===== config.mk =====
export PLATFORM = ihp-sg13g2
export DESIGN_NAME = axi_log_drain
export DESIGN_NICKNAME = d
export VERILOG_FILES = /design/src/rtl/axi_log_drain.sv
export SDC_FILE = /design/constraint.sdc
export NUM_CORES = 1
export LEC_CHECK = 0
export ABC_CLOCK_PERIOD_IN_PS = 2570
export BUFFER_PORTS_ARGS = -buffer_cell sg13g2_buf_2
export CAP_MARGIN = 30
export CORE_MARGIN = 20
export CORE_UTILIZATION = 60
export DETAILED_ROUTE_END_ITERATION = 10
export PLACE_DENSITY_LB_ADDON = 0.25
export SLEW_MARGIN = 20
export SYNTH_ARGS = -nofsm -noshare
export SYNTH_HDL_FRONTEND = slang
export SYNTH_SLANG_ARGS = --single-unit

===== constraint.sdc =====
create_clock -name Clk_CI -period 2.57 [get_ports Clk_CI]
set_clock_uncertainty 0.2 [all_clocks]
set_input_delay 0.514 -clock Clk_CI [delete_from_list [all_inputs] [get_ports Clk_CI]]
set_output_delay 0.514 -clock Clk_CI [all_outputs]
set_load 0.02 [all_outputs]

===== src/rtl/axi_log_drain.sv =====
// Bulk drain of N 96-bit logger entries from the BRAM read port, serialised as id/len, address, timestamp words.
// Latency: Start -> BramEn 1 cycle, -> first word 2+BRAM_RD_LAT cycles; OutReady_SI low holds data/valid stable.
// Define AXI_LOG_DRAIN_HEADER_EN to emit a {16'hB10C, N} header word before the first entry.
module axi_log_drain #(
    parameter int LOGGING_DATA_BITW = 96,
    parameter int NUM_SER_BRAMS     = 12,
    parameter int LOG_ADDR_BITW     = $clog2(1024*NUM_SER_BRAMS) + 2,
    parameter int CNT_BITW          = LOG_ADDR_BITW - 1,
    parameter int BRAM_RD_LAT       = 1
) (
    input  logic                         Clk_CI,
    input  logic                         Rst_RI,
    input  logic                         Start_SI,
    input  logic                         Abort_SI,
    input  logic [CNT_BITW-1:0]          NumEntries_DI,
    output logic                         BramEn_SO,
    output logic [LOG_ADDR_BITW-1:0]     BramAddr_DO,
    input  logic [LOGGING_DATA_BITW-1:0] BramRdData_DI,
    output logic [31:0]                  OutData_DO,
    output logic                         OutValid_SO,
    input  logic                         OutReady_SI,
    output logic                         Busy_SO,
    output logic                         Done_SO
);

    localparam int MAX_ENTRIES = 1024 * NUM_SER_BRAMS;

    typedef enum logic [2:0] {
        S_IDLE = 3'd0,
        S_READ = 3'd1,
        S_WAIT = 3'd2,
        S_SEND = 3'd3,
        S_DONE = 3'd4
    } state_e;

    state_e                       state_q, state_d;
    logic [CNT_BITW-1:0]          remaining_q, remaining_d;
    logic [CNT_BITW-1:0]          index_q, index_d;
    logic [1:0]                   word_sel_q, word_sel_d;
    logic [1:0]                   wait_cnt_q, wait_cnt_d;
    logic [LOGGING_DATA_BITW-1:0] hold_q, hold_d;
`ifdef AXI_LOG_DRAIN_HEADER_EN
    logic                         hdr_q, hdr_d;
`endif

    logic [CNT_BITW-1:0] num_clamped;
    logic                handshake;
    logic                wait_last;
    logic                last_word;

    assign num_clamped = (NumEntries_DI > CNT_BITW'(MAX_ENTRIES)) ? CNT_BITW'(MAX_ENTRIES)
                                                                  : NumEntries_DI;
    assign handshake   = OutValid_SO && OutReady_SI;
    assign wait_last   = (wait_cnt_q == 2'(BRAM_RD_LAT - 1));
    assign last_word   = (word_sel_q == 2'd2);

    // State and datapath registers
    always_ff @(posedge Clk_CI) begin
        if (Rst_RI) begin
            state_q     <= S_IDLE;
            remaining_q <= '0;
            index_q     <= '0;
            word_sel_q  <= '0;
            wait_cnt_q  <= '0;
            hold_q      <= '0;
`ifdef AXI_LOG_DRAIN_HEADER_EN
            hdr_q       <= 1'b0;
`endif
        end else begin
            state_q     <= state_d;
            remaining_q <= remaining_d;
            index_q     <= index_d;
            word_sel_q  <= word_sel_d;
            wait_cnt_q  <= wait_cnt_d;
            hold_q      <= hold_d;
`ifdef AXI_LOG_DRAIN_HEADER_EN
            hdr_q       <= hdr_d;
`endif
        end
    end

    // Next-state logic; abort overrides everything, including a same-cycle handshake
    always_comb begin
        state_d = state_q;
        case (state_q)
            S_IDLE: begin
                if (Start_SI) begin
`ifdef AXI_LOG_DRAIN_HEADER_EN
                    state_d = S_SEND;
`else
                    state_d = (num_clamped == '0) ? S_DONE : S_READ;
`endif
                end
            end
            S_READ: state_d = S_WAIT;
            S_WAIT: begin
                if (wait_last) begin
                    state_d = S_SEND;
                end
            end
            S_SEND: begin
                if (handshake) begin
`ifdef AXI_LOG_DRAIN_HEADER_EN
                    if (hdr_q) begin
                        state_d = (remaining_q == '0) ? S_DONE : S_READ;
                    end else
`endif
                    if (last_word) begin
                        state_d = (remaining_q == CNT_BITW'(1)) ? S_DONE : S_READ;
                    end
                end
            end
            S_DONE:  state_d = S_IDLE;
            default: state_d = S_IDLE;
        endcase
        if (Abort_SI && (state_q != S_IDLE)) begin
            state_d = S_IDLE;
        end
    end

    always_comb begin
        remaining_d = remaining_q;
        index_d     = index_q;
        word_sel_d  = word_sel_q;
        wait_cnt_d  = wait_cnt_q;
        hold_d      = hold_q;
`ifdef AXI_LOG_DRAIN_HEADER_EN
        hdr_d       = hdr_q;
`endif
        case (state_q)
            S_IDLE: begin
                if (Start_SI) begin
                    remaining_d = num_clamped;
                    index_d     = '0;
                    word_sel_d  = '0;
`ifdef AXI_LOG_DRAIN_HEADER_EN
                    hdr_d       = 1'b1;
`endif
                end
            end
            S_READ: wait_cnt_d = '0;
            S_WAIT: begin
                if (wait_last) begin
                    hold_d     = BramRdData_DI;
                    word_sel_d = '0;
                end else begin
                    wait_cnt_d = wait_cnt_q + 2'd1;
                end
            end
            S_SEND: begin
                if (handshake && !Abort_SI) begin
`ifdef AXI_LOG_DRAIN_HEADER_EN
                    if (hdr_q) begin
                        hdr_d = 1'b0;
                    end else
`endif
                    if (last_word) begin
                        word_sel_d  = '0;
                        index_d     = index_q + CNT_BITW'(1);
                        remaining_d = remaining_q - CNT_BITW'(1);
                    end else begin
                        word_sel_d = word_sel_q + 2'd1;
                    end
                end
            end
            default: ;
        endcase
    end

    // Outputs are pure functions of state, so reset/abort zero them on the next cycle
    always_comb begin
        BramEn_SO   = 1'b0;
        BramAddr_DO = '0;
        OutValid_SO = 1'b0;
        OutData_DO  = '0;
        Busy_SO     = (state_q != S_IDLE);
        Done_SO     = (state_q == S_DONE);
        case (state_q)
            S_READ: begin
                BramEn_SO   = 1'b1;
                BramAddr_DO = {index_q[LOG_ADDR_BITW-3:0], 2'b00};
            end
            S_SEND: begin
                OutValid_SO = 1'b1;
                case (word_sel_q)
                    2'd0:    OutData_DO = hold_q[31:0];
                    2'd1:    OutData_DO = hold_q[63:32];
                    2'd2:    OutData_DO = hold_q[95:64];
                    default: OutData_DO = '0;
                endcase
`ifdef AXI_LOG_DRAIN_HEADER_EN
                if (hdr_q) begin
                    OutData_DO = {16'hB10C, 16'(remaining_q)};
                end
`endif
            end
            default: ;
        endcase
    end

endmodule


Word-level counts from Yosys, hierarchy flattened. Index checks and enable logic that the tools add are counted.

Reductions and logical operators: 18. Magnitude comparators: 1. Mux-type cells: 28. Eq/ne operators: 13. Add/sub/neg operators: 4.

Operator list (number): $mux W15 (7); $pmux W32 S3 (1); $pmux W15 S2 (2); $mux W32 (1); $mux W3 (6); $mux W16 (1); $add A15 B1 Y15 const B (1); $eq A15 B1 Y1 const B (1); $gt A15 B14 Y1 const B (1); $logic_not A15 Y1 (1); $sub A15 B1 Y15 const B (1); $ne A2 B2 Y1 const B (6); $pmux W3 S4 (1); $reduce_and A4 Y1 (3); $mux W2 (5); $eq A3 B2 Y1 const B (2); $pmux W2 S3 (1); $reduce_bool A3 Y1 (2); $add A2 B1 Y2 const B (2); $logic_not A2 Y1 (2); $pmux W2 S2 (1); $reduce_and A2 Y1 (2); $reduce_bool A2 Y1 (2); $eq A3 B1 Y1 const B (1); other kinds (8) (11).

Bits of input ports: 116. Output and inout bits: 52. Register bits: 133. Word-level logic and storage cells: 70.

Logic depth before layout (Yosys ltp). Gate-level depths: netlist of run 1.

Depth in word-level cells: 6. Gate-level depth with buffers: 9. Mapped depth without buffers: 5.

Worst setup path after synthesis of run 1. No wires, ideal clock.

Path kind: register to output. Start point: register word_sel_q[0]. End point: output OutData_DO[23]. Data arrival time: 0.969 ns. Setup slack: 0.887 ns. Stages on the path, launching flop included: 7. Required time: 1.856 ns. Cell sequence: dfrbpq_1 buf_2 buf_1 buf_2 buf_1 nand3b_1 a21oi_1.

Word-level cells in the longest chain between the ends: 3. Elaborated cells between the ends (all ways): 5.

Ends and longest elaborated chain: start, declared (RTL line 39) `logic [1:0] word_sel_q, word_sel_d;`; start signal, assigned (RTL line 73) `word_sel_q <= word_sel_d;`; $eq A2 B2 Y1, or another cell as far along (RTL line 185) `case (word_sel_q)`; $pmux W32 S3 (*) (RTL line 185); $mux W32 (*) (RTL line 178) `case (state_q)`; end, declared (RTL line 19) `output logic [31:0] OutData_DO,`.

Every way passes the cells marked *; elsewhere a longest branch is shown, timed or not.

Worst setup path after layout of run 1.
Start point: register word_sel_q[0]. End point: output OutData_DO[5].

Same word-level chain as after synthesis.

==> results of run 1 <==
==> cells in the mapped netlist <==
cell type	n
and3_1	1
nand2b_1	8
a21oi_2	2
xor2_1	1
or3_1	8
dfrbpq_1	132
nand4_1	5
nor2_2	2
buf_4	4
xnor2_1	4
and2_2	1
tiehi	1
and2_1	23
nor4_1	11
nor2b_1	2
a21o_1	10
a221oi_1	2
tielo	1
or4_1	2
or2_1	6
nor4_2	1
mux2_1	33
o21ai_1	31
and4_1	2
nor3_1	10
a21oi_1	159
inv_1	13
nand2_1	241
buf_2	17
nand3b_1	41
buf_1	56
nand2_2	1
buf_8	3
nor2_1	27
nor3_2	4
nand3_1	15
a22oi_1	12
==> metal layers <==
layer   global-route usage  vias to the layer above  routed length (um)
Metal5                   0                        -                   0
Metal4             0.00124                        0                1220
Metal1                   -                     3730                   -
Metal2               0.304                     3237               16500
Metal3               0.169                      236               12900
==> worst max-delay path by stage <==
| stage | start | end | depth (start not counted) |
|---|---|---|---|
| floorplan | word_sel_q[0] | OutData_DO[23] | 6 |
| global placement | state_q[1] | hold_q[51] | 8 |
| detailed placement | state_q[1] | hold_q[49] | 8 |
| CTS | word_sel_q[0] | OutData_DO[5] | 6 |
| global route | word_sel_q[0] | OutData_DO[5] | 6 |
| finish | word_sel_q[0] | OutData_DO[5] | 6 |
==> power groups by stage <==
stage	registers (W)	logic [W]	clock network (W)
after floorplan	0.00296	0.000328	0
after global placement	0.00298	0.000456	0
after detailed placement	0.00298	0.000468	0
after CTS	0.00296	0.000473	0.00261
after global routing	0.00297	0.000537	0.00271
final	0.00296	0.000483	0.00260
==> state kept, by name, summed over array words and instances, names as in the netlist <==
signal / flops
hold_q: 96
remaining_q: 15
index_q: 14
state_q: 3
wait_cnt_q: 2
word_sel_q: 2
==> cell families (layout without fill, tap and decap cells) <==
| kind of cell | count (synthesis) | in the layout | share of synthesized area |
|---|---|---|---|
| and+or+nand+nor | 411 | 411 | 0.261 |
| AOI/OAI and AO/OA | 216 | 216 | 0.151 |
| DFF | 132 | 132 | 0.480 |
| buffers and inverters | 93 | 323 | 0.0564 |
| muxes | 33 | 33 | 0.0444 |
| xor gates and xnor gates | 5 | 5 | 0.00539 |
| other | 2 | 134 | 0.00108 |
==> metrics by stage <==
| step | std cells | hold WS (ns) |
|---|---|---|
| after detailed placement | 1201 | 0.0898 |
| final | 1254 | 0.0959 |
| after CTS | 1254 | 0.0939 |
| after global routing | 1254 | 0.0885 |
| after global placement | 1201 | 0.0847 |
| after floorplan | 1024 | 0.0773 |
==> critical path, stage by stage, from the launching register on <==
cell,delay (ns)
dfrbpq_1,0.30
buf_1,0.24
buf_1,0.25
buf_1,0.17
nand3b_1,0.10
a21oi_1,0.09
buf_2,0.12
==> final cells by class <==
cell class | count | area (um^2)
sequential | 132 | 6470
multi-input combinational | 665 | 6230
fill | 891 | 4000
timing repair buffer | 257 | 2180
clock buffer | 49 | 1500
tie | 134 | 973
inverter | 13 | 70.8
clock inverter | 4 | 21.8
==> impl_metrics.csv, run 1 <==
group,metric,value,unit
final_layout,diodes,0,
routing,avgViaCountPerCell,5.74,
cts,cts_resized,0,
placed_design,dp_slack,0.565,ns
grt,grt_usage,0.115,
timing,fmax,428,MHz
timing,period_needed,2.34,ns
routing,first_pass_iters,5,
grt,grt_max_degree,17,
run,max-cap-violations,0,
run_status,violations,"fanout limit",
cts,clk_pin_slew_worst_paths,0.02,ns
final_layout,postLayoutCoreUtil,0.814,
final_layout,fin_nets,1368,
logic_synthesis,synth_area_leaders,"dfrbpq_1, nand2_1, a21oi_1",
pwr,switchingPower,0.00110,W
routing,vias,7203,
routing,drc,0,
die,core_area,21400,um^2
grt,gr-total-overflow,0,
worst_setup_path,r2r_slack,0.55,ns
pwr,p_comb_frac,0.080,
final_layout,layout-drive-gt1-share,0.182,
final_layout,mostFrequentLayoutCell,"nand2_1",
timing,final_hold_viol_count,0,
die,die_area,36000,um^2
cts,clock_latency,0.37,ns
worst_setup_path,reg2reg_from,"state_q[1]",
grt,grt_pass1_vias,7316,
pwr,p_leak,357,nW
logic_synthesis,synth_top_area_cell,"dfrbpq_1",
timing,setup_tns,0,ns
logic_synthesis,yosysSeqAreaShare,0.480,
cts,tritoncts,"built",
routing,drt_iter0_drc,405,
placed_design,portBuffers,165,
cts,htree_levels,5,
hold_path,holdPathStages,2,
cts,ctsHoldBuffers,0,
hold_path,min_to,"hold_q[19]",
pwr,power.density,347,nW/um^2
timing,rsz0062_at_grt,"no",
final_layout,final_cell_mix,"nand2_1, buf_2, a21oi_1",
grt,grt_pass1_wl,48.6,mm
timing,worst_pin_slew,0.373,ns
cts,cts_root_buf,"buf_8",
routing,wl_per_cell,24.4,um
final_layout,design_area,17400,um^2
worst_setup_path,startpoint_type,"flop",
logic_synthesis,synth-seq-cells,132,
timing,setup_viol,0,
hold_path,min_from,"hold_q[19]",
pwr,p_int,0.00495,W
pwr,irDropWorstVdd,8.68,mV
grt,grt_antenna_before_repair,0,
placed_design,dpl.hpwl,23.8,mm
die,die-width,190,um
placed_design,place_area,15900,um^2
logic_synthesis,syn_inst,892,
worst_setup_path,crit_required,1.86,ns
final_layout,area_delta_synth_final,29.5,%
placed_design,place.gp.congestion,0.559,
logic_synthesis,yosysWarningCount,1,
die,taps,0,
die,fp.dieH,190,um
pwr,p_clk_frac,0.430,
timing,fin_crit_sh,0.909,
cts,postCtsSetupBuffers,0,
worst_setup_path,cp-end-kind,"output pin",
die,start_util,0.628,
logic_synthesis,synth_cell_types,37,
die,num_io_pins,168,
worst_setup_path,critical_path_class,"flop to output pin",
timing,max-slew-margin-rel,0.851,
cts,cts_buffers,49,
routing,finalWirelength,30.6,mm
die,core.rowCount,38,
cts,cts_sinks,132,
routing,ant_nets,0,
worst_setup_path,reg2reg_depth,8,
timing,drv_fanout,1,
worst_setup_path,worstReg2RegEnd,"hold_q[49]",
pwr,total_power,0.00605,W
logic_synthesis,yosysTopAreaCellShare,0.480,
pwr,switching_share,0.181,
logic_synthesis,avgSynthCellArea,15.1,um^2
timing,final_max_slew_viol_count,0,
hold_path,hp-class,"flop to flop",
logic_synthesis,netlist_area,13500,um^2
run_status,outcome,"finished, violations left",
pwr,seqPwrFrac,0.490,
timing,setup_ws,0.235,ns
worst_setup_path,cp_max_fo,8,
cts,clock_path_buffers,3,
worst_setup_path,cp_data_arrival_time,1.62,ns
No activity file was read; power rests on OpenSTA's default activity.
==> inputs of run 2 (changes only) <==
- CORE_ASPECT_RATIO: not set -> 0.8
==> impl_metrics.csv, run 2 (same netlist as run 1, synthesis figures left out) <==
group,metric,value,unit
run_status,outcome,"finished, violations left",
run_status,violations,"fanout limit",
placed_design,dp_cells,1204,
cts,clock_path_buffers,3,
final_layout,nFillCells,871,
placed_design,place.gp.congestion,0.528,
die,taps,0,
final_layout,layout-drive-gt1-share,0.184,
die,fp.dieH,174,um
routing,first_pass_iters,4,
timing,fmax,452,MHz
grt,grt_antenna_before_repair,0,
timing,final_hold_viol_count,0,
die,core_area,21500,um^2
pwr,p_comb_frac,0.081,
pwr,switchingPower,0.00110,W
timing,hold_ws,0.0989,ns
routing,metal3WireLength,13.6,mm
worst_setup_path,worst_path_max_delay_cell,"dfrbpq_1",
pwr,p_leak,366,nW
routing,maxUsedRoutingLayer,"Metal5",
grt,grt_pass1_vias,7405,
pwr,seqPwrFrac,0.490,
worst_setup_path,critical_path_class,"flop to output pin",
worst_setup_path,path_cells,"buf_2 > buf_1 > buf_1 > mux2_1 > nand2_1 > a21oi_1 > buf_2",
worst_setup_path,cp_data_arrival_time,1.50,ns
worst_setup_path,reg2reg_depth,7,
final_layout,final_cell_mix,"nand2_1, buf_2, a21oi_1",
hold_path,hp-class,"flop to flop",
final_layout,final_cells,1257,
routing,avgViaCountPerCell,5.65,
final_layout,fin_nets,1371,
pwr,p_clk_frac,0.430,
worst_setup_path,worstReg2RegEnd,"hold_q[11]",
worst_setup_path,slowest_delay,0.23,ns
placed_design,dp_slack,0.592,ns
final_layout,mostFrequentLayoutCell,"nand2_1",
placed_design,place_area,15900,um^2
hold_path,min_to,"hold_q[31]",
routing,finalWirelength,30.8,mm
timing,rsz0062_at_grt,"no",
grt,grt_pass1_wl,48.5,mm
cts,cts_sinks,132,
cts,postCtsSetupBuffers,0,
die,start_util,0.628,
grt,grt_usage,0.114,
pwr,switching_share,0.181,
final_layout,area_delta_synth_final,29.6,%
hold_path,holdPathStages,2,
cts,tritoncts,"built",
routing,route.metal4.wl,947,um
grt,gr-total-overflow,0,
routing,drc,0,
placed_design,dpl.hpwl,24.3,mm
routing,vias,7099,
timing,period_needed,2.21,ns
routing,wl_per_cell,24.5,um
cts,cts_resized,0,
timing,final_max_slew_viol_count,0,
final_layout,top_register,"hold_q",
worst_setup_path,cp_max_fo,8,
final_layout,diodes,0,
cts,ctsHoldBuffers,0,
die,num_io_pins,168,
timing,worst_pin_slew,0.466,ns
timing,max-slew-margin-rel,0.814,
cts,cts_buffers,49,
timing,setup_ws,0.358,ns
worst_setup_path,cp-end-kind,"output pin",
worst_setup_path,reg2reg_from,"state_q[0]",
run,max-cap-violations,0,
placed_design,portBuffers,165,
hold_path,min_from,"hold_q[31]",
die,die_area,36100,um^2
final_layout,design_area,17500,um^2
routing,ant_nets,0,
worst_setup_path,r2r_slack,0.63,ns
worst_setup_path,crit_required,1.86,ns
die,die-width,208,um
cts,cts_root_buf,"buf_8",
timing,fin_crit_sh,0.861,
pwr,power.density,346,nW/um^2
die,core.rowCount,34,
cts,clk_pin_slew_worst_paths,0.02,ns
grt,grt_max_degree,17,
timing,setup_viol,0,
cts,htree_levels,5,
pwr,irDropWorstVdd,6.31,mV
final_layout,largest_reg_flops,96,
routing,drt_iter0_drc,319,
timing,setup_tns,0,ns
final_layout,reg_top3,"hold_q: 96 flops, remaining_q: 15 flops, index_q: 14 flops",
cts,clock_latency,0.36,ns
routing,metal2_length,16.2,mm
timing,drv_fanout,1,
worst_setup_path,startpoint_type,"flop",
pwr,p_int,0.00495,W
[run 2: cell count changes in the layout (fill, tap and decap cells not counted), sizes merged]
cell  before  now
buf      306  309
[run 2: power groups by stage]
stage / Combinational [W] / Clock (W) / Sequential (W)
after floorplan: 0.000328 / 0 / 0.00296
after global placement: 0.000460 / 0 / 0.00298
after detailed placement: 0.000471 / 0 / 0.00298
after CTS: 0.000476 / 0.00261 / 0.00296
after global routing: 0.000543 / 0.00270 / 0.00297
final: 0.000488 / 0.00260 / 0.00296
[run 2: critical path, delay by kind of cell (launching register included)]
kind	cells	cell delay (ns)
AOI/OAI and AO/OA	1	0.06
muxes	1	0.19
DFF	1	0.23
buffers and inverters	4	0.62
and+or+nand+nor	1	0.04
[run 2: area by class of cell]
cell class / count / area, um^2 / share of cell area
inverters: 13 / 70.8 / 0.00405
tie cells: 134 / 973 / 0.0557
flip-flops and latches: 132 / 6470 / 0.370
clock buffers: 49 / 1500 / 0.0861
multi-input cells: 665 / 6230 / 0.357
clock inverters: 4 / 21.8 / 0.00125
repair buffers: 260 / 2200 / 0.126
[run 2: routing by layer]
metal / global-route usage / up-vias
Metal4: 0.00339 / 5
Metal2: 0.278 / 3208
Metal1: - / 3723
Metal3: 0.183 / 163
Metal5: 0 / -
[run 2: how the worst max path moves through the flow]
| stage | startpoint | slack, ns | cells after the start | endpoint |
|---|---|---|---|---|
| 6_report | word_sel_q[0] | 0.36 | 7 | OutData_DO[10] |
| 5_1_grt | state_q[1] | 0.26 | 4 | OutData_DO[18] |
| 4_1_cts | word_sel_q[0] | 0.36 | 7 | OutData_DO[10] |
| 3_5_place_dp | state_q[0] | 0.59 | 7 | hold_q[78] |
| 3_3_place_gp | Abort_SI | 0.67 | 6 | index_q[11] |
| 2_1_floorplan | word_sel_q[0] | 0.89 | 6 | OutData_DO[23] |
[run 2: through the flow]
stage | utilization | power [W]
CTS | 0.814 | 0.00604
floorplan | - | 0.00329
global route | 0.814 | 0.00621
detailed placement | 0.743 | 0.00345
global placement | 0.742 | 0.00344
finish | 0.814 | 0.00605
==> inputs of run 3 (changes only) <==
- ABC_CLOCK_PERIOD_IN_PS: 2570 -> 2700
- clock period: 2.57 -> 2.7 ns (I/O delays scaled with it)
==> impl_metrics.csv, run 3 (same netlist as run 1, synthesis figures left out) <==
group,metric,value,unit
final_layout,diodes,0,
cts,htree_levels,5,
pwr,irDropWorstVdd,9.24,mV
die,die_area,36100,um^2
die,core_area,21500,um^2
pwr,switchingPower,0.00105,W
timing,fin_crit_sh,0.860,
final_layout,mostFrequentLayoutCell,"nand2_1",
final_layout,reg_top3,"hold_q: 96 flops, remaining_q: 15 flops, index_q: 14 flops",
pwr,p_leak,360,nW
final_layout,postLayoutCoreUtil,0.811,
timing,final_hold_viol_count,0,
cts,cts_resized,0,
placed_design,dpl.hpwl,23.9,mm
timing,setup_viol,0,
run_status,violations,"fanout limit",
worst_setup_path,crit_required,1.96,ns
grt,grt_usage,0.114,
worst_setup_path,worst_path_max_delay_cell,"nand3b_1",
timing,final_max_slew_viol_count,0,
cts,clock_path_buffers,3,
pwr,p_comb_frac,0.080,
final_layout,layout-drive-gt1-share,0.185,
worst_setup_path,startpoint_type,"flop",
grt,grt_antenna_before_repair,0,
routing,first_pass_iters,5,
cts,ctsHoldBuffers,0,
pwr,total_power,0.00576,W
die,fp.dieH,174,um
placed_design,portBuffers,165,
routing,vias,7176,
pwr,switching_share,0.183,
worst_setup_path,crit_buf_inv,4,
die,start_util,0.628,
final_layout,area_delta_synth_final,29.2,%
worst_setup_path,cp_data_arrival_time,1.58,ns
die,num_io_pins,168,
run_status,outcome,"finished, violations left",
worst_setup_path,cp_common_cell,"buf_1",
cts,cts_buffers,49,
routing,avgViaCountPerCell,5.74,
cts,clk_pin_slew_worst_paths,0.02,ns
placed_design,place_area,15900,um^2
die,taps,0,
timing,fmax,431,MHz
routing,finalWirelength,31.0,mm
routing,drc,0,
final_layout,final_cell_mix,"nand2_1, buf_2, a21oi_1",
grt,gr-total-overflow,0,
timing,drv_fanout,1,
die,core.rowCount,34,
timing,setup_tns,0,ns
pwr,power.density,331,nW/um^2
worst_setup_path,cp_max_fo,8,
timing,worst_pin_slew,0.342,ns
run,max-cap-violations,0,
timing,max-slew-margin-rel,0.864,
final_layout,fin_nets,1364,
pwr,p_clk_frac,0.430,
grt,grt_max_degree,17,
grt,grt_pass1_vias,7237,
worst_setup_path,cpLargestDelayFamily,"buffers and inverters",
grt,grt_pass1_wl,48.0,mm
routing,drt_iter0_drc,403,
final_layout,nFillCells,892,
routing,wl_per_cell,24.8,um
cts,cts_sinks,132,
cts,clock_latency,0.37,ns
cts,postCtsSetupBuffers,0,
worst_setup_path,critical_path_class,"flop to output pin",
placed_design,place.gp.congestion,0.528,
pwr,seqPwrFrac,0.489,
cts,tritoncts,"built",
routing,ant_nets,0,
final_layout,top_register,"hold_q",
final_layout,design_area,17400,um^2
timing,period_needed,2.32,ns
hold_path,hp-class,"flop to flop",
worst_setup_path,slowest_delay,0.20,ns
worst_setup_path,path_cells,"buf_1 > nand3b_1 > buf_1 > buf_1 > a21oi_1 > buf_2",
cts,cts_root_buf,"buf_8",
final_layout,largest_reg_flops,96,
die,die-width,208,um
timing,rsz0062_at_grt,"no",
worst_setup_path,cp-end-kind,"output pin",
pwr,p_int,0.00471,W
[run 3: power groups by stage]
stage	Clock, W	Sequential, W	Combinational (W)
4_1_cts	0.00249	0.00282	0.000451
3_5_place_dp	0	0.00284	0.000444
3_3_place_gp	0	0.00284	0.000434
6_report	0.00248	0.00282	0.000462
5_1_grt	0.00259	0.00283	0.000511
2_1_floorplan	0	0.00282	0.000312
[run 3: worst reg2reg max path, stage by stage, from the launching register on]
cell and delay, ns:
dfrbpq_1 0.17, buf_1 0.16, nand3b_1 0.26, or3_1 0.27, a21o_1 0.17, buf_1 0.17
or3_1 0.18, a21oi_1 0.08
[run 3: area by class of cell]
cell class	count	area, um^2	share of cell area
Inverter	13	70.8	0.00406
Timing Repair Buffer	253	2150	0.123
Clock inverter	4	21.8	0.00125
Sequential cell	132	6470	0.371
Clock buffer	49	1500	0.0864
Multi-Input combinational cell	665	6230	0.358
Tie cell	134	973	0.0558
[run 3: worst paths after layout]
| path | from | end | slack, ns | cells past startpoint |
|---|---|---|---|---|
| setup / recovery | state_q[1] | OutData_DO[30] | 0.38 | 6 |
| setup reg to reg | state_q[1] | index_q[6] | 0.91 | 7 |
| hold / removal | hold_q[17] | hold_q[17] | 0.09 | 2 |
| hold reg to reg | hold_q[17] | hold_q[17] | 0.09 | 2 |
[run 3: routing by layer]
layer,global-route usage,wire length (um)
Metal5,0,42
Metal2,0.284,16200
Metal3,0.179,13600
Metal4,0.00194,1130
[run 3: stage by stage]
step / worst slack [ns] / hold WS, ns / cells
detailed placement: 0.677 / 0.0910 / 1197
global placement: 0.725 / 0.0859 / 1197
floorplan: 0.991 / 0.0773 / 1024
CTS: 0.339 / 0.0981 / 1250
finish: 0.378 / 0.0935 / 1250
global route: 0.192 / 0.111 / 1250
